<file path="config.mk">
export PLATFORM = ihp-sg13g2
export DESIGN_NAME = fir_filter_flat
export DESIGN_NICKNAME = d
export VERILOG_FILES = /design/src/rtl/fir_filter_if.sv /design/src/rtl/fir_filter.sv /design/src/flat_wrapper.sv
export SDC_FILE = /design/constraint.sdc
export NUM_CORES = 1
export LEC_CHECK = 0
export BUFFER_PORTS_ARGS = -buffer_cell sg13g2_buf_2
export CAP_MARGIN = 20
export CORE_MARGIN = 30
export CORE_UTILIZATION = 60
export CTS_BUF_LIST = sg13g2_buf_8
export DETAILED_ROUTE_END_ITERATION = 6
export GPL_TIMING_DRIVEN = 1
export PLACE_DENSITY = 0.78
export SLEW_MARGIN = 10
export SYNTH_ARGS = -nofsm -noshare
export SYNTH_HDL_FRONTEND = slang
export SYNTH_SLANG_ARGS = --single-unit
</file>
<file path="constraint.sdc">
create_clock -name aclk -period 7.34 [get_ports aclk]
set_input_delay 1.468 -clock aclk [delete_from_list [all_inputs] [get_ports aclk]]
set_output_delay 1.468 -clock aclk [all_outputs]
set_load 0.01 [all_outputs]
</file>
<file path="src/rtl/fir_filter_if.sv">
// Streaming interface for fir_filter: one sample-in channel, one result-out channel.
interface fir_filter_if;
  logic               s_axis_data_tvalid;
  logic signed [15:0] s_axis_data_tdata;
  logic               s_axis_data_tready;
  logic               m_axis_data_tvalid;
  logic signed [31:0] m_axis_data_tdata;

  // Filter side: consumes input samples, produces results
  modport slave (
    input  s_axis_data_tvalid,
    input  s_axis_data_tdata,
    output s_axis_data_tready,
    output m_axis_data_tvalid,
    output m_axis_data_tdata
  );

  // Source/sink side: drives samples, observes results
  modport master (
    output s_axis_data_tvalid,
    output s_axis_data_tdata,
    input  s_axis_data_tready,
    input  m_axis_data_tvalid,
    input  m_axis_data_tdata
  );
endinterface

</file>
<file path="src/rtl/fir_filter.sv">
// Direct-form FIR filter with a three-register pipeline:
// delay line -> registered products -> saturated sum. Output follows accept by two edges.
module fir_filter #(
  parameter int                      NUM_TAPS    = 8,
  parameter logic [NUM_TAPS*16-1:0]  COEF        = {NUM_TAPS{16'sd4096}},
  parameter int                      FILTER_TYPE = 0
) (
  input logic         aclk,
  input logic         aresetn,
  fir_filter_if.slave axis
);

  // Accumulator wide enough that the sum of all products can never wrap
  localparam int AccW = 32 + $clog2(NUM_TAPS);
  localparam logic signed [AccW-1:0] SatMax = {{(AccW - 31){1'b0}}, {31{1'b1}}};
  localparam logic signed [AccW-1:0] SatMin = {{(AccW - 31){1'b1}}, {31{1'b0}}};

  if (NUM_TAPS < 2 || NUM_TAPS > 64 || FILTER_TYPE < 0 || FILTER_TYPE > 2) begin : g_param_check
    $error("fir_filter: NUM_TAPS must be 2..64 and FILTER_TYPE 0..2");
  end

  logic signed [15:0]     taps_q [NUM_TAPS];
  logic signed [31:0]     prod_q [NUM_TAPS];
  logic                   tap_vld_q;
  logic                   prod_vld_q;
  logic                   out_vld_q;
  logic signed [31:0]     out_q;
  logic signed [AccW-1:0] acc;
  logic signed [31:0]     acc_sat;
  logic                   accept;

  function automatic logic signed [15:0] coef_at(input int k);
    return COEF[k*16 +: 16];
  endfunction

  // aresetn is active-high here; ready is withheld only while it is asserted
  assign axis.s_axis_data_tready = ~aresetn;
  assign accept                  = axis.s_axis_data_tvalid & axis.s_axis_data_tready;

  // Delay line: shifts only on an accepted sample, so gaps never insert zeros
  always_ff @(posedge aclk) begin
    if (aresetn) begin
      for (int k = 0; k < NUM_TAPS; k++) taps_q[k] <= '0;
      tap_vld_q <= 1'b0;
    end else begin
      tap_vld_q <= accept;
      if (accept) begin
        taps_q[0] <= axis.s_axis_data_tdata;
        for (int k = 1; k < NUM_TAPS; k++) taps_q[k] <= taps_q[k-1];
      end
    end
  end

  // Product stage: one signed 16x16 multiply per tap
  always_ff @(posedge aclk) begin
    if (aresetn) begin
      for (int k = 0; k < NUM_TAPS; k++) prod_q[k] <= '0;
      prod_vld_q <= 1'b0;
    end else begin
      prod_vld_q <= tap_vld_q;
      for (int k = 0; k < NUM_TAPS; k++) prod_q[k] <= 32'(taps_q[k]) * 32'(coef_at(k));
    end
  end

  // Full-precision sum of products, clamped to the 32-bit signed range
  always_comb begin
    acc = '0;
    for (int k = 0; k < NUM_TAPS; k++) acc = acc + AccW'(prod_q[k]);
    if (acc > SatMax) begin
      acc_sat = 32'sh7fff_ffff;
    end else if (acc < SatMin) begin
      acc_sat = 32'sh8000_0000;
    end else begin
      acc_sat = acc[31:0];
    end
  end

  // Output register: data holds between valid pulses
  always_ff @(posedge aclk) begin
    if (aresetn) begin
      out_vld_q <= 1'b0;
      out_q     <= '0;
    end else begin
      out_vld_q <= prod_vld_q;
      if (prod_vld_q) out_q <= acc_sat;
    end
  end

  assign axis.m_axis_data_tvalid = out_vld_q;
  assign axis.m_axis_data_tdata  = out_q;

endmodule

</file>
<file path="src/flat_wrapper.sv">
// flat-port wrapper written by rule: the top's interface ports become plain ports
module fir_filter_flat 
#(
  parameter int                      NUM_TAPS    = 8,
  parameter logic [NUM_TAPS*16-1:0]  COEF        = {NUM_TAPS{16'sd4096}},
  parameter int                      FILTER_TYPE = 0
)
  (aclk, aresetn, axis_s_axis_data_tvalid, axis_s_axis_data_tdata, axis_s_axis_data_tready, axis_m_axis_data_tvalid, axis_m_axis_data_tdata);
  fir_filter_if axis_i ();
  input logic aclk;
  input logic aresetn;
  input wire logic [$bits(axis_i.s_axis_data_tvalid)-1:0] axis_s_axis_data_tvalid;
  input wire logic [$bits(axis_i.s_axis_data_tdata)-1:0] axis_s_axis_data_tdata;
  output wire logic [$bits(axis_i.s_axis_data_tready)-1:0] axis_s_axis_data_tready;
  output wire logic [$bits(axis_i.m_axis_data_tvalid)-1:0] axis_m_axis_data_tvalid;
  output wire logic [$bits(axis_i.m_axis_data_tdata)-1:0] axis_m_axis_data_tdata;
  assign axis_i.s_axis_data_tvalid = axis_s_axis_data_tvalid;
  assign axis_i.s_axis_data_tdata = axis_s_axis_data_tdata;
  assign axis_s_axis_data_tready = axis_i.s_axis_data_tready;
  assign axis_m_axis_data_tvalid = axis_i.m_axis_data_tvalid;
  assign axis_m_axis_data_tdata = axis_i.m_axis_data_tdata;
  fir_filter #(.NUM_TAPS(NUM_TAPS), .COEF(COEF), .FILTER_TYPE(FILTER_TYPE)) u_core (.aclk(aclk), .aresetn(aresetn), .axis(axis_i));
endmodule
</file>
# Yosys cells after proc, flatten, opt, wreduce, memory -nomap -nowiden
# Memory sizes are Yosys's and may differ from the RTL's.
# Index checks and enable logic that the tools add are counted.
[word_totals]
regBits = 35
ramBits = 288
inputBits = 19
output_inout_bits = 34
wordCells = 57
mem_count = 2
[memory_table]
columns = ["name", "words", "width", "rd", "rd_ports_with_merged_regs", "write_ports", "line_no", "text"]
rows = [
  ["u_core.prod_q", 8, 20, 8, 0, 8, "fir_filter.sv:23", "logic signed [31:0] prod_q [NUM_TAPS];"],
  ["u_core.taps_q", 8, 16, 8, 0, 8, "fir_filter.sv:22", "logic signed [15:0] taps_q [NUM_TAPS];"],
]
[classes]
addsub = 7
n_lt_le_gt_ge = 2
mux = 24
bitwise = 18
[ops]
columns = ["operator", "n"]
rows = [
  ["$add 35x32->35", 5],
  ["$mux 20", 8],
  ["$mux 16", 8],
  ["$mux 32", 2],
  ["$gt 35x32->1 const B", 1],
  ["$lt 35x32->1 const B", 1],
  ["$add 33x32->34", 1],
  ["$add 32x32->33", 1],
  ["$or 1x1->1", 16],
  ["$mux 1", 6],
  ["$and 1x1->1", 1],
  ["$not 1->1", 1],
]

# Logic depth before layout (Yosys ltp)
# Gate-level depths: netlist (run 1).
# An unclocked memory read counts as a cell.
[logic_depth]
word_depth = 11
mapped_depth = 29

# Least setup slack after synthesis (run 1)
# No wires, ideal clock.
[synth_timing]
kind = "flip-flop to flip-flop"
startpoint = "memory u_core.prod_q[0][40] (netlist bit)"
endpoint = "register u_core.out_q[30] (netlist: u_core.axis.m_axis_data_tdata[30])"
setup_ns = 0.125
arrival_ns = 3.283
required_time_ns = 7.215
path_slack_ns = 3.932
path_stages_with_launch = 28
period_less_slack_ns = 3.408
path_cell_list = "dfrbpq_1 > a21o_1 > buf_2 > nand4_1 > buf_1 > a221oi_1 > a221oi_1 > buf_2 > a221oi_1 > buf_4 > or4_1 > buf_2 > a221oi_1 > or3_1 > a22oi_1 > buf_2 > mux2_1 > nand3_1 > mux2_1 > nor4_1 > xnor2_1 > nand2_1 > o21ai_1 > a22oi_1 > or2_1 > nor4_1 > or4_1 > o21ai_1"
[synth_lines]
columns = ["element", "line_no", "text"]
rows = [
  ["from (decl)", "fir_filter.sv:23", ""],
  ["to (signal assigned)", "fir_filter.sv:85", "if (prod_vld_q) out_q <= acc_sat;"],
  ["to (decl)", "fir_filter.sv:27", "logic signed [31:0] out_q;"],
]

==> impl_table.tex, run 1 <==
\begin{tabular}{lr}
\hline
Metric & Value \\
\hline
\multicolumn{2}{l}{\textbf{Placement}} \\
\quad Input/output buffers & 40 \\
\quad Placed Instance Area & 30,800 um\^{}2 \\
\quad Final HPWL from detailed placement & roughly 33 mm \\
\quad Placer's final routability congestion estimate & 0.485 \\
\multicolumn{2}{l}{\textbf{Synthesis}} \\
\quad Cells after Synth & 1,867 \\
\quad Sequential-to-total area share from yosys stat & 46.5\% \\
\quad Dominant cell type by area after synthesis & sg13g2\_dfrbpq\_1 \\
\quad Post-synth top area share & between 40\% and 50\% \\
\quad Warning count from the yosys run & 1 \\
\quad Cell types with the highest counts after synthesis & sg13g2\_dfrbpq\_1, sg13g2\_nand2\_1, sg13g2\_buf\_1, sg13g2\_xnor2\_1, sg13g2\_a21oi\_1 \\
\quad Mean cell area of the mapped netlist & 15.7 um\^{}2 \\
\quad Top flip-flop cell by instance count after synthesis & sg13g2\_dfrbpq\_1 \\
\quad Top cells by area in the synthesized netlist & sg13g2\_dfrbpq\_1, sg13g2\_xnor2\_1, sg13g2\_nand2\_1 \\
\quad Post-synth cell types & 35 \\
\quad Flip-flop and latch count after synthesis & around 280 \\
\quad Area of the mapped netlist & 29,300 um\^{}2 \\
\quad Most frequent cell after synthesis & sg13g2\_dfrbpq\_1 \\
\multicolumn{2}{l}{\textbf{Worst setup path}} \\
\quad CP Launch Type & flop \\
\quad Arrival time at the worst endpoint & roughly 4400 ps \\
\quad Critical Path Sink Type & flop \\
\quad Maximum fanout along the worst path & 8 \\
\quad Origin of the critical flop-to-flop path & u\_core.prod\_q[0][20] \\
\quad Reg2Reg Depth & 21 \\
\quad Req. time, crit path & 7500 ps \\
\quad Critical path class & reg -> reg \\
\quad Beginning of the critical path & u\_core.prod\_q[0][20] \\
\multicolumn{2}{l}{\textbf{STA}} \\
\quad Minimum clock period & 4230 ps \\
\quad Setup clock skew after layout & $\sim$8.4 ps \\
\quad Final Cycle Share & 57.6\% \\
\quad Peak Freq & around 240 MHz \\
\quad Slew margin rel. & 82.4\% \\
\quad Number of hold violations in the final report & 0 \\
\quad Setup Viol. Count Final & 0 \\
\quad Setup Total Neg Slack & 0 ps \\
\quad Hold slack & 261 ps \\
\quad Setup repair after global routing missed its margin & false \\
\quad Count of pins over their slew limit & 0 \\
\quad Worst-margin pin slew & 440 ps \\
\quad Number of max-fanout violations in the final report & 0 \\
\multicolumn{2}{l}{\textbf{Power and ir drop}} \\
\quad Power per cell area & 96.8 nW/um\^{}2 \\
\quad Overall Power & 3.09 mW \\
\quad Internal power summed over all cells & 2.62 mW \\
\quad Switching Fraction & between 10\% and 20\% \\
\quad Worst IR Drop VDD & approximately 0.0016 V \\
\quad Clk pwr share & 28.0\% \\
\quad Share of power burned in combinational logic & 4.7\% \\
\quad Leakage power of the design & 1170 nW \\
\quad Part of the total power dissipated in sequential elements & roughly two thirds \\
\quad Psw & roughly 0.47 mW \\
\multicolumn{2}{l}{\textbf{Floorplanning}} \\
\quad Boundary pin count & 53 \\
\quad Horizontal extent of the die & 281 um \\
\quad CORE AREA & roughly 48,000 um\^{}2 \\
\quad Overall die area & 78,900 um\^{}2 \\
\quad Die height & 281 um \\
\quad Starting utilization of the core area & 60.6\% \\
\quad Tap cell count & 0 \\
\quad Std-Cell Rows & 58 \\
\multicolumn{2}{l}{\textbf{Clock tree}} \\
\quad Clock root buffer & sg13g2\_buf\_8 \\
\quad Num CTS Buffers & 44 \\
\quad Number of buffers between clock root and the deepest sink & 3 \\
\quad Cts-stage hold buffer count & 0 \\
\quad Worst-Skew Late Latency & 290 ps \\
\quad Num Clock Sinks & 278 \\
\quad H-tree levels & 3 \\
\quad CTS clock-pin slew for the worst setup and hold paths & 30 ps \\
\quad Postcts setup bufs & 0 \\
\quad TritonCTS clock tree & built \\
\quad Gates resized, CTS repair & 0 \\
\multicolumn{2}{l}{\textbf{Flow run}} \\
\quad Max-cap violations & 0 \\
\multicolumn{2}{l}{\textbf{Drt}} \\
\quad Remaining design rule violation count & 0 \\
\quad Router iterations before antenna repair & 5 \\
\quad Post-DRT Antenna Nets & 0 \\
\quad Via count & around 12,000 \\
\quad Wire length the detailed router placed on Metal2 & 22.0 mm \\
\quad Detailed-route wire length per cell & between 15 and 20 um \\
\quad DR iter-0 viols & 494 \\
\quad Wire length on Metal4 & 671 um \\
\quad Sum of routed wire length over all layers & 41.6 mm \\
\quad Metal3 layer wire length in the routed design & 18.9 mm \\
\quad Vias per Instance & 5.47 \\
\multicolumn{2}{l}{\textbf{Global route}} \\
\quad Gr ovfl total & 0 \\
\quad Via count of the first global-routing pass & roughly 12,000 \\
\quad Gr usage total & approximately 7\% \\
\quad Wire length of the first global-routing pass & between 60 and 70 mm \\
\quad Largest net degree at the start of global routing & 9 \\
\quad Number of antenna violations at the first check in global routing & 0 \\
\multicolumn{2}{l}{\textbf{Hold path}} \\
\quad Worst Hold Class & reg -> reg \\
\quad Worst hold start & u\_core.tap\_vld\_q \\
\quad Number of cells traversed by the worst hold path & 1 \\
\multicolumn{2}{l}{\textbf{Status}} \\
\quad Result of the run & finished clean \\
\multicolumn{2}{l}{\textbf{Finish}} \\
\quad Antenna fix cells & 0 \\
\quad Total of fill cells in the finished design & $\sim$2,400 \\
\quad Post-Layout Inst Area & 31,900 um\^{}2 \\
\quad Area taken by flip-flops and latches & 13,600 um\^{}2 \\
\quad Layout Utilization & between 60 and 70\% \\
\quad Synth-to-layout area growth & 9.08\% \\
\quad Area of the multi-input gates & 13,900 um\^{}2 \\
\quad Fraction of final layout cells with drive strength greater than 1 & 4.42\% \\
\quad Final \#Nets & 2,143 \\
\hline
\end{tabular}
-- flip-flops by register name, indices dropped and copies added (netlist names) --
register	cells
u_core.tap_vld_q	1
u_core.prod_q	128
u_core.prod_vld_q	1
u_core.taps_q	128
u_core.axis.m_axis_data_tdata	19
u_core.axis.m_axis_data_tvalid	1
-- metrics by stage --
stage	worst slack, ps	instances
after floorplan	3930	2155
after global placement	3290	2078
after detailed placement	3110	2078
after CTS	3100	2128
after global routing	2600	2128
final	3110	2128
-- power groups by stage --
| stage | Sequential, mW | Clock (mW) | Combinational [mW] |
|---|---|---|---|
| final | 2.08 | 0.864 | 0.146 |
| after global routing | 2.08 | 0.937 | 0.165 |
| after CTS | 2.08 | 0.882 | 0.144 |
| after detailed placement | 2.10 | 0 | 0.144 |
| after global placement | 2.10 | 0 | 0.140 |
| after floorplan | 2.10 | 0 | 0.120 |
-- layout by cell type, fill, tap and decap left out, drive strengths merged, types with 40 or more instances in the layout --
cell | netlist | final
tiehi | 1 | 278
and2 | 43 | 43
nor2 | 101 | 101
inv | 41 | 42
nand2b | 97 | 97
buf | 195 | 167
nor2b | 145 | 145
a21o | 40 | 40
mux2 | 62 | 62
or2 | 49 | 49
dfrbpq | 278 | 278
a21oi | 159 | 159
o21ai | 99 | 99
xnor2 | 161 | 161
nand2 | 199 | 199
-- metal layers --
| layer | vias to the layer above | GRT usage [%] | share of wire, % |
|---|---|---|---|
| Metal5 | - | 0 | 0.043 |
| Metal4 | 2 | 0 | 1.6 |
| Metal3 | 151 | 11.4 | 46 |
| Metal2 | 4945 | 16.2 | 53 |
| Metal1 | 6544 | - | - |
-- kinds of logic after synthesis --
family	synth area share (%)
other cells	0.0496
mux	3.84
xor+xnor	9.91
simple gates	22.0
buf+inv	5.96
compound gates	11.7
flops	46.5
-- path summary, 6_finish.rpt --
path | slack [ps] | end
hold reg to reg | 260 | u_core.prod_vld_q
setup / recovery | 3110 | u_core.axis.m_axis_data_tdata[29]
hold / removal | 260 | u_core.prod_vld_q
setup reg to reg | 3110 | u_core.axis.m_axis_data_tdata[29]
-- critical path, cell delays in order (launching register included) --
cell,delay [ps]
sg13g2_dfrbpq_1,200
sg13g2_a21o_1,150
sg13g2_nand4_1,230
sg13g2_a221oi_1,320
sg13g2_a221oi_1,270
sg13g2_a221oi_1,440
sg13g2_nor4_1,170
sg13g2_or4_1,260
sg13g2_nor3_1,160
sg13g2_xnor2_1,300
sg13g2_nand2_1,210
sg13g2_mux2_1,170
sg13g2_nor3_1,110
sg13g2_xnor2_1,130
sg13g2_nor2_1,90
sg13g2_a21o_1,130
sg13g2_a21o_1,150
sg13g2_a22oi_1,150
sg13g2_o21ai_1,120
sg13g2_a221oi_1,150
sg13g2_xnor2_1,120
sg13g2_o21ai_1,70
-- cell type report --
type / instances / area share, %
multi-input cells: 1351 / 43.5
flip-flops and latches: 278 / 42.6
tie cells: 290 / 6.59
clock buffers: 49 / 3.62
repair buffers: 118 / 2.91
inverters: 41 / 0.699
clock inverters: 1 / 0.0227
(Power assumes the default switching activity.)
==> inputs of run 2 (changes only) <==
--- a/config.mk
+++ b/config.mk
@@ -5,6 +5,7 @@
 export SDC_FILE = /design/constraint.sdc
 export NUM_CORES = 1
 export LEC_CHECK = 0
+export ABC_AREA = 1
 export BUFFER_PORTS_ARGS = -buffer_cell sg13g2_buf_2
 export CAP_MARGIN = 20
 export CORE_MARGIN = 30
@@ -12,7 +13,7 @@
 export CTS_BUF_LIST = sg13g2_buf_8
 export DETAILED_ROUTE_END_ITERATION = 6
 export GPL_TIMING_DRIVEN = 1
-export PLACE_DENSITY = 0.78
+export PLACE_DENSITY = 0.79
 export SLEW_MARGIN = 10
 export SYNTH_ARGS = -nofsm -noshare
 export SYNTH_HDL_FRONTEND = slang
==> constraint.sdc (replaced) <==
create_clock -name aclk -period 4.1 [get_ports aclk]
set_input_delay 0.82 -clock aclk [delete_from_list [all_inputs] [get_ports aclk]]
set_output_delay 0.82 -clock aclk [all_outputs]
set_load 0.01 [all_outputs]
==> run 2 against run 1 <==
Clock skew barely moved. Via count fell by 8.8%. Final cell count is 2.1% higher. Combinational power is 68% higher. Clock-buffer cell count is the same. Utilization grew 2.4 points. Critical path depth grew 11. Critical path type unchanged. Sequential share of layout area up 3.4 points. Register-to-register slack lost 2500 ps.
==> impl_table.tex, run 2 <==
\begin{tabular}{lr}
\hline
Metric & Value \\
\hline
\multicolumn{2}{l}{\textbf{Floorplanning}} \\
\quad Overall die area & 71,900 um\^{}2 (-8.8\%) \\
\quad Starting utilization of the core area & 60.2\% (-0.43 points) \\
\quad CORE AREA & 43,200 um\^{}2 (-11\%) \\
\quad Tap cell count & 0 (unchanged) \\
\quad Std-Cell Rows & 55 (-5.2\%) \\
\quad Horizontal extent of the die & 268 um (-4.5\%) \\
\quad Boundary pin count & 53 (unchanged) \\
\quad Die height & 268 um (-4.5\%) \\
\multicolumn{2}{l}{\textbf{Clock tree}} \\
\quad Number of buffers between clock root and the deepest sink & 3 (unchanged) \\
\quad Cts-stage hold buffer count & 0 (unchanged) \\
\quad H-tree levels & 3 (unchanged) \\
\quad CTS clock-pin slew for the worst setup and hold paths & 30 ps (about the same) \\
\quad Num CTS Buffers & 44 (unchanged) \\
\quad Worst-Skew Late Latency & 280 ps (about the same) \\
\quad Postcts setup bufs & 0 (unchanged) \\
\quad Num Clock Sinks & 278 (unchanged) \\
\quad Clock root buffer & sg13g2\_buf\_8 \\
\quad TritonCTS clock tree & built \\
\quad Gates resized, CTS repair & 0 (unchanged) \\
\multicolumn{2}{l}{\textbf{Worst setup path}} \\
\quad Critical Path Sink Type & flop \\
\quad Critical path class & reg -> reg \\
\quad Req. time, crit path & 4260 ps (-3240 ps) \\
\quad Maximum fanout along the worst path & 6 (-2) \\
\quad Arrival time at the worst endpoint & 3670 ps (-730 ps) \\
\quad Critical Path Most Common Cell & sg13g2\_nand2\_2 \\
\quad Slowest cell delay on critical path & 210 ps (-230 ps) \\
\quad Slowest library cell on the worst path & sg13g2\_dfrbpq\_1 \\
\quad CP Launch Type & flop \\
\multicolumn{2}{l}{\textbf{Synthesis}} \\
\quad Sequential-to-total area share from yosys stat & 52.4\% (+5.9 points) \\
\quad Share of cell area taken by muxes after synthesis & 0\% (-3.8 points) \\
\quad Cell types with the highest counts after synthesis & sg13g2\_nand2\_1, sg13g2\_dfrbpq\_1, sg13g2\_inv\_1, sg13g2\_o21ai\_1, sg13g2\_nor2\_1 \\
\quad Compound-Gate Fraction of Synth Area & 9.08\% (-2.7 points) \\
\quad Post-synth cell types & 24 (-31\%) \\
\quad Main combinational cell family by area after synthesis & simple AND/OR/NAND/NOR gates \\
\quad Top flip-flop cell by instance count after synthesis & sg13g2\_dfrbpq\_1 \\
\quad XOR/XNOR share of the synthesized area & 5.92\% (-4.0 points) \\
\quad Area of the mapped netlist & 26,000 um\^{}2 (-11\%) \\
\quad Dominant cell type by area after synthesis & sg13g2\_dfrbpq\_1 \\
\quad Flip-flop and latch count after synthesis & 278 (unchanged) \\
\quad Most frequent cell after synthesis & sg13g2\_nand2\_1 \\
\quad Mean cell area of the mapped netlist & 14.5 um\^{}2 (-7.5\%) \\
\quad Post-synth top area share & 52.4\% (+5.9 points) \\
\quad Simple logic cell fraction of the synthesized area & 25.0\% (+3.0 points) \\
\quad Warning count from the yosys run & 1 (unchanged) \\
\quad Top cells by area in the synthesized netlist & sg13g2\_dfrbpq\_1, sg13g2\_nand2\_1, sg13g2\_o21ai\_1 \\
\quad Cells after Synth & 1,792 (-4.0\%) \\
\multicolumn{2}{l}{\textbf{Status}} \\
\quad Result of the run & finished clean \\
\multicolumn{2}{l}{\textbf{Drt}} \\
\quad Wire length on Metal4 & 306 um (-54\%) \\
\quad Post-DRT Antenna Nets & 0 (unchanged) \\
\quad DR iter-0 viols & 332 (-33\%) \\
\quad Metal3 layer wire length in the routed design & 16.7 mm (-12\%) \\
\quad Vias per Instance & 4.88 (-11\%) \\
\quad Router iterations before antenna repair & 4 (-1) \\
\quad Detailed-route wire length per cell & 17.1 um (-13\%) \\
\quad Wire length the detailed router placed on Metal2 & 20.2 mm (-8.1\%) \\
\quad Remaining design rule violation count & 0 (unchanged) \\
\quad Via count & 10,600 (-8.8\%) \\
\quad Sum of routed wire length over all layers & 37.2 mm (-11\%) \\
\multicolumn{2}{l}{\textbf{Global route}} \\
\quad Via count of the first global-routing pass & 11,100 (-6.2\%) \\
\quad Gr ovfl total & 0 (unchanged) \\
\quad Wire length of the first global-routing pass & 62.0 mm (-9.8\%) \\
\quad Largest net degree at the start of global routing & 9 (unchanged) \\
\quad Gr usage total & 6.86\% (+0.060 points) \\
\quad Number of antenna violations at the first check in global routing & 0 (unchanged) \\
\multicolumn{2}{l}{\textbf{Placement}} \\
\quad Placer's final routability congestion estimate & 0.495 (+2.1\%) \\
\quad Post-placement worst setup slack & 589 ps (-2520 ps) \\
\quad Final HPWL from detailed placement & 29.9 mm (-9.1\%) \\
\quad Cell count after placement & 2,122 (+2.1\%) \\
\quad Input/output buffers & 40 (unchanged) \\
\quad Placed Instance Area & 28,400 um\^{}2 (-7.6\%) \\
\multicolumn{2}{l}{\textbf{STA}} \\
\quad Final Cycle Share & 85.6\% (+28 points) \\
\quad Setup clock skew after layout & 7.97 ps (-0.390 ps) \\
\quad Worst-margin pin slew & 338 ps (-103 ps) \\
\quad Setup repair after global routing missed its margin & false \\
\quad Slew margin rel. & 86.5\% (+4.1 points) \\
\quad Peak Freq & 285 MHz (+21\%) \\
\quad Minimum clock period & 3510 ps (-722 ps) \\
\quad Hold slack & 267 ps (+6.25 ps) \\
\quad Number of hold violations in the final report & 0 (unchanged) \\
\quad Setup Viol. Count Final & 0 (unchanged) \\
\quad Setup Total Neg Slack & 0 ps (unchanged) \\
\quad Setup slack of the critical path after layout & 592 ps (-2520 ps) \\
\quad Count of pins over their slew limit & 0 (unchanged) \\
\quad Number of max-fanout violations in the final report & 0 (unchanged) \\
\multicolumn{2}{l}{\textbf{Finish}} \\
\quad Most common library cell in the layout ignoring fill and taps & sg13g2\_nand2\_1 \\
\quad Top library cells by usage in the layout, fill and taps aside & sg13g2\_nand2\_1, sg13g2\_dfrbpq\_1, sg13g2\_tiehi \\
\quad Non-filler instance count after layout & 2,173 (+2.1\%) \\
\quad Layout Utilization & 68.5\% (+2.4 points) \\
\quad Fraction of final layout cells with drive strength greater than 1 & 5.06\% (+0.64 points) \\
\quad Synth-to-layout area growth & 13.8\% \\
\quad Final \#Nets & 2,187 (+2.1\%) \\
\quad Antenna fix cells & 0 (unchanged) \\
\quad Total of fill cells in the finished design & 2,146 (-9.7\%) \\
\quad Post-Layout Inst Area & 29,600 um\^{}2 (-7.3\%) \\
\multicolumn{2}{l}{\textbf{Power and ir drop}} \\
\quad Part of the total power dissipated in sequential elements & 67.7\% (+0.4 points) \\
\quad Share of power burned in combinational logic & 4.4\% (-0.3 points) \\
\quad Worst IR Drop VDD & 0.00464 V (+190\%) \\
\quad Psw & 0.836 mW (+78\%) \\
\quad Internal power summed over all cells & 4.67 mW (+78\%) \\
\quad Overall Power & 5.51 mW (+78\%) \\
\quad Leakage power of the design & 975 nW (-17\%) \\
\quad Power per cell area & 186 nW/um\^{}2 (+92\%) \\
\quad Clk pwr share & 27.9\% (about the same) \\
\quad Switching Fraction & 15.2\% (+0.020 points) \\
\multicolumn{2}{l}{\textbf{Flow run}} \\
\quad Max-cap violations & 0 (unchanged) \\
\multicolumn{2}{l}{\textbf{Hold path}} \\
\quad Worst Hold Class & reg -> reg \\
\hline
\end{tabular}
run 2: cell types whose count changed in the layout (fill, tap and decap cells not counted), moves of 63 or more:
| cell | before | now |
|---|---|---|
| sg13g2_nor2b_1 | 145 | 54 |
| sg13g2_a21oi_1 | 158 | 85 |
| sg13g2_nand2_1 | 199 | 406 |
| sg13g2_nand3_1 | 28 | 126 |
| sg13g2_xnor2_1 | 161 | 84 |
| sg13g2_nand2b_1 | 97 | 34 |
| sg13g2_inv_1 | 41 | 268 |
run 2: final timing paths:
path	startpoint	endpoint	slack, ps	cells past startpoint
max	u_core.prod_q[0][1]	u_core.axis.m_axis_data_tdata[29]	590	32
min	u_core.taps_q[0][117]	u_core.prod_q[1][65]	270	1
max reg2reg	u_core.prod_q[0][1]	u_core.axis.m_axis_data_tdata[29]	590	32
min reg2reg	u_core.taps_q[0][117]	u_core.prod_q[1][65]	270	1
run 2: logic make-up after synthesis:
group           after synthesis
simple gates                817
buf+inv                     333
compound gates              256
xor+xnor                    106
other cells                   2
flops                       278
run 2: cell type report:
cell class,count,area [um^2],area share [%]
Sequential cell,278,13600,46.0
Tie cell,290,2100,7.11
Timing Repair Buffer,107,851,2.88
Clock buffer,49,1160,3.91
Multi-Input combinational cell,1179,10400,35.1
Inverter,268,1460,4.94
Clock inverter,2,10.9,0.0368
run 2: critical path: cells and delay by family, from the launching register on:
| kind | cells | cell delay, ps |
|---|---|---|
| AOI/OAI and AO/OA | 2 | 200 |
| xor gates and xnor gates | 9 | 1300 |
| DFF | 1 | 210 |
| and+or+nand+nor | 21 | 1640 |
run 2: per-layer routing:
layer | vias up | track usage, % | share of wire (%)
Metal1 | 6232 | - | -
Metal5 | - | 0 | 0
Metal3 | 59 | 11.5 | 45
Metal4 | 0 | 0.0179 | 0.82
Metal2 | 4321 | 16.4 | 54
run 2: power by group through the flow:
stage	combinational [mW]	sequential, mW	clock [mW]
floorplan	0.183	3.76	0
detailed placement	0.241	3.76	0
global route	0.283	3.73	1.65
finish	0.245	3.73	1.54
global placement	0.233	3.76	0
CTS	0.242	3.73	1.56
==> inputs of run 3 (changes only) <==
--- a/config.mk
+++ b/config.mk
@@ -5,15 +5,15 @@
 export SDC_FILE = /design/constraint.sdc
 export NUM_CORES = 1
 export LEC_CHECK = 0
-export ABC_AREA = 1
 export BUFFER_PORTS_ARGS = -buffer_cell sg13g2_buf_2
 export CAP_MARGIN = 20
+export CORE_ASPECT_RATIO = 0.5
 export CORE_MARGIN = 30
 export CORE_UTILIZATION = 60
 export CTS_BUF_LIST = sg13g2_buf_8
 export DETAILED_ROUTE_END_ITERATION = 6
 export GPL_TIMING_DRIVEN = 1
-export PLACE_DENSITY = 0.79
+export PLACE_DENSITY = 0.78
 export SLEW_MARGIN = 10
 export SYNTH_ARGS = -nofsm -noshare
 export SYNTH_HDL_FRONTEND = slang
==> run 3 against run 2 <==
Worst hold slack worse by 3.4 ps. Flip-flop and latch count unchanged. Clock power hardly changed. Die area up 12%. Non-clock buffer count increased by 63. Clock skew rose by 1.0 ps. Maximum frequency down 9.1%.
==> impl_table.tex, run 3 (same netlist as run 1, synthesis figures left out) <==
\begin{tabular}{lr}
\hline
Metric & Value \\
\hline
\multicolumn{2}{l}{\textbf{Finish}} \\
\quad Layout Utilization & 67.0\% (-1.5 points) \\
\quad Final \#Nets & 2,195 (+0.37\%) \\
\quad Area of the multi-input gates & 13,900 um\^{}2 (+34\%) \\
\quad Fraction of final layout cells with drive strength greater than 1 & 5.14\% (+0.075 points) \\
\quad Top library cells by usage in the layout, fill and taps aside & sg13g2\_dfrbpq\_1, sg13g2\_tiehi, sg13g2\_nand2\_1 \\
\quad Area taken by flip-flops and latches & 13,600 um\^{}2 (unchanged) \\
\quad Total of fill cells in the finished design & 2,417 (+13\%) \\
\quad Synth-to-layout area growth & 10.6\% \\
\quad Antenna fix cells & 0 (unchanged) \\
\multicolumn{2}{l}{\textbf{Power and ir drop}} \\
\quad Power per cell area & 172 nW/um\^{}2 (-7.7\%) \\
\quad Share of power burned in combinational logic & 5.0\% (+0.6 points) \\
\quad Worst IR Drop VDD & 0.00336 V (-28\%) \\
\quad Switching Fraction & 15.5\% (+0.33 points) \\
\quad Leakage power of the design & 1140 nW (+17\%) \\
\quad Overall Power & 5.56 mW (+0.98\%) \\
\quad Clk pwr share & 28.1\% (+0.2 points) \\
\quad Internal power summed over all cells & 4.70 mW (+0.58\%) \\
\quad Part of the total power dissipated in sequential elements & 66.9\% (-0.8 points) \\
\quad Psw & 0.862 mW (+3.2\%) \\
\multicolumn{2}{l}{\textbf{STA}} \\
\quad Setup clock skew after layout & 8.99 ps (+1.01 ps) \\
\quad Setup slack of the critical path after layout & 240 ps (-352 ps) \\
\quad Count of pins over their slew limit & 0 (unchanged) \\
\quad Slew margin rel. & 84.2\% (-2.3 points) \\
\quad Setup Viol. Count Final & 0 (unchanged) \\
\quad Number of hold violations in the final report & 0 (unchanged) \\
\quad Number of max-fanout violations in the final report & 0 (unchanged) \\
\quad Minimum clock period & 3860 ps (+352 ps) \\
\quad Setup repair after global routing missed its margin & true \\
\quad Peak Freq & 259 MHz (-9.1\%) \\
\quad Final Cycle Share & 94.2\% (+8.6 points) \\
\quad Worst-margin pin slew & 396 ps (+58.7 ps) \\
\quad Hold slack & 264 ps (-3.44 ps) \\
\multicolumn{2}{l}{\textbf{Drt}} \\
\quad Wire length on Metal4 & 492 um (+61\%) \\
\quad Post-DRT Antenna Nets & 0 (unchanged) \\
\quad Router iterations before antenna repair & 5 (+1) \\
\quad Via count & 11,800 (+11\%) \\
\quad DR iter-0 viols & 525 (+58\%) \\
\quad Sum of routed wire length over all layers & 44.5 mm (+20\%) \\
\quad Remaining design rule violation count & 0 (unchanged) \\
\quad Metal3 layer wire length in the routed design & 23.1 mm (+38\%) \\
\quad Detailed-route wire length per cell & 20.4 um (+19\%) \\
\quad Wire length the detailed router placed on Metal2 & 21.0 mm (+3.9\%) \\
\quad Vias per Instance & 5.42 (+11\%) \\
\multicolumn{2}{l}{\textbf{Placement}} \\
\quad Input/output buffers & 40 (unchanged) \\
\quad Final HPWL from detailed placement & 35.0 mm (+17\%) \\
\quad Placer's final routability congestion estimate & 0.482 (-2.8\%) \\
\quad Post-placement worst setup slack & 22.9 ps (-566 ps) \\
\multicolumn{2}{l}{\textbf{Clock tree}} \\
\quad H-tree levels & 3 (unchanged) \\
\quad Num CTS Buffers & 44 (unchanged) \\
\quad Clock root buffer & sg13g2\_buf\_8 \\
\quad Number of buffers between clock root and the deepest sink & 3 (unchanged) \\
\quad Cts-stage hold buffer count & 0 (unchanged) \\
\quad CTS clock-pin slew for the worst setup and hold paths & 30 ps (about the same) \\
\quad Worst-Skew Late Latency & 290 ps (about the same) \\
\quad TritonCTS clock tree & built \\
\quad Num Clock Sinks & 278 (unchanged) \\
\multicolumn{2}{l}{\textbf{Worst setup path}} \\
\quad Critical path class & reg -> reg \\
\quad Destination of the worst register-to-register timing path & u\_core.axis.m\_axis\_data\_tdata[30] \\
\quad Arrival time at the worst endpoint & 4030 ps (+360 ps) \\
\quad Critical Path Sink Type & flop \\
\quad Req. time, crit path & 4270 ps (about the same) \\
\quad CP Launch Type & flop \\
\quad Origin of the critical flop-to-flop path & u\_core.prod\_q[0][22] \\
\quad R2R setup slack & 240 ps (-350 ps) \\
\quad Maximum fanout along the worst path & 8 (+2) \\
\quad Reg2Reg Depth & 24 (-25\%) \\
\multicolumn{2}{l}{\textbf{Floorplanning}} \\
\quad Die height & 216 um (-19\%) \\
\quad Boundary pin count & 53 (unchanged) \\
\quad Starting utilization of the core area & 60.6\% (+0.37 points) \\
\quad Horizontal extent of the die & 372 um (+39\%) \\
\quad Tap cell count & 0 (unchanged) \\
\quad CORE AREA & 48,400 um\^{}2 (+12\%) \\
\quad Std-Cell Rows & 41 (-25\%) \\
\quad Overall die area & 80,500 um\^{}2 (+12\%) \\
\multicolumn{2}{l}{\textbf{Global route}} \\
\quad Via count of the first global-routing pass & 12,000 (+8.3\%) \\
\quad Number of antenna violations at the first check in global routing & 0 (unchanged) \\
\quad Largest net degree at the start of global routing & 9 (unchanged) \\
\quad Wire length of the first global-routing pass & 70.4 mm (+14\%) \\
\quad Gr ovfl total & 0 (unchanged) \\
\quad Gr usage total & 6.98\% (+0.13 points) \\
\multicolumn{2}{l}{\textbf{Flow run}} \\
\quad Max-cap violations & 0 (unchanged) \\
\multicolumn{2}{l}{\textbf{Hold path}} \\
\quad End point of the worst hold path & u\_core.prod\_vld\_q \\
\quad Worst Hold Class & reg -> reg \\
\quad Number of cells traversed by the worst hold path & 1 (unchanged) \\
\quad Worst hold start & u\_core.tap\_vld\_q \\
\multicolumn{2}{l}{\textbf{Status}} \\
\quad Result of the run & finished clean \\
\hline
\end{tabular}
## run 3: cell count changes in the layout (fill, tap and decap cells not counted), moves of 32 or more
cell             change
sg13g2_inv_1       -227
sg13g2_nand2_1     -209
sg13g2_nand3_1      -98
sg13g2_nor2b_1      +91
sg13g2_xnor2_1      +77
sg13g2_a21oi_1      +73
sg13g2_nand2b_1     +63
sg13g2_mux2_1       +62
sg13g2_o21ai_1      -62
sg13g2_buf_1        +48
sg13g2_nor2_1       -37
sg13g2_or2_1        +32
## run 3: cell type report
cell class / count / area share, %
clock buffer: 49 / 3.57
clock inverter: 1 / 0.0224
inverter: 41 / 0.689
multi-input combinational: 1351 / 43.0
sequential: 278 / 42.1
tie: 290 / 6.50
timing repair buffer: 170 / 4.21
## run 3: routing by layer
layer   vias up  global-route usage (%)  part of all wire (%)
Metal5        -                       0                0.0045
Metal4        2                       0                   1.1
Metal3      122                    13.9                    52
Metal2     5046                    14.0                    47
Metal1     6650                       -                     -
## run 3: worst max-delay path: stages, from the launching register on
cell,delay [ps]
sg13g2_dfrbpq_1,260
sg13g2_xnor2_1,160
sg13g2_xor2_1,170
sg13g2_a221oi_1,130
sg13g2_a221oi_1,170
sg13g2_buf_2,140
sg13g2_buf_1,80
sg13g2_o21ai_1,80
sg13g2_or4_1,270
sg13g2_a221oi_1,260
sg13g2_o21ai_1,100
sg13g2_a22oi_1,180
sg13g2_mux2_1,230
sg13g2_a21o_1,140
sg13g2_mux2_1,130
sg13g2_nor4_1,200
sg13g2_xnor2_1,140
sg13g2_buf_2,130
sg13g2_nand2_1,120
sg13g2_o21ai_1,120
sg13g2_a22oi_1,70
sg13g2_or2_1,140
sg13g2_nor4_1,160
sg13g2_or4_1,130
sg13g2_o21ai_1,40
## run 3: what timing repair did
item                                    4_1_cts  5_1_grt
setup buffers                                 0       37
hold endpoints to repair                      0        0
gates resized for setup                       0        3
endpoints found under the setup margin        0        9
## run 3: how the worst max path moves through the flow
stage	cells past startpoint	end	start
after floorplan	27	u_core.axis.m_axis_data_tdata[30]	u_core.prod_q[0][40]
after global placement	21	u_core.axis.m_axis_data_tdata[30]	u_core.prod_q[0][22]
after detailed placement	21	u_core.axis.m_axis_data_tdata[30]	u_core.prod_q[0][22]
after CTS	21	u_core.axis.m_axis_data_tdata[30]	u_core.prod_q[0][22]
after global routing	23	u_core.axis.m_axis_data_tdata[29]	u_core.prod_q[0][20]
final	24	u_core.axis.m_axis_data_tdata[30]	u_core.prod_q[0][22]
## run 3: power by group through the flow
stage          combinational [mW]  sequential, mW  clock (mW)
2_1_floorplan               0.214            3.76           0
3_3_place_gp                0.260            3.76           0
3_5_place_dp                0.264            3.76           0
4_1_cts                     0.265            3.72        1.58
5_1_grt                     0.310            3.72        1.68
6_report                    0.276            3.72        1.56
## run 3: through the flow
stage          instance area [um^2]  instances  TNS [ps]
2_1_floorplan                 31400       2155         0
3_3_place_gp                  30900       2093         0
3_5_place_dp                  30900       2093         0
4_1_cts                       32100       2143         0
5_1_grt                       32400       2180      -219
6_report                      32400       2180         0
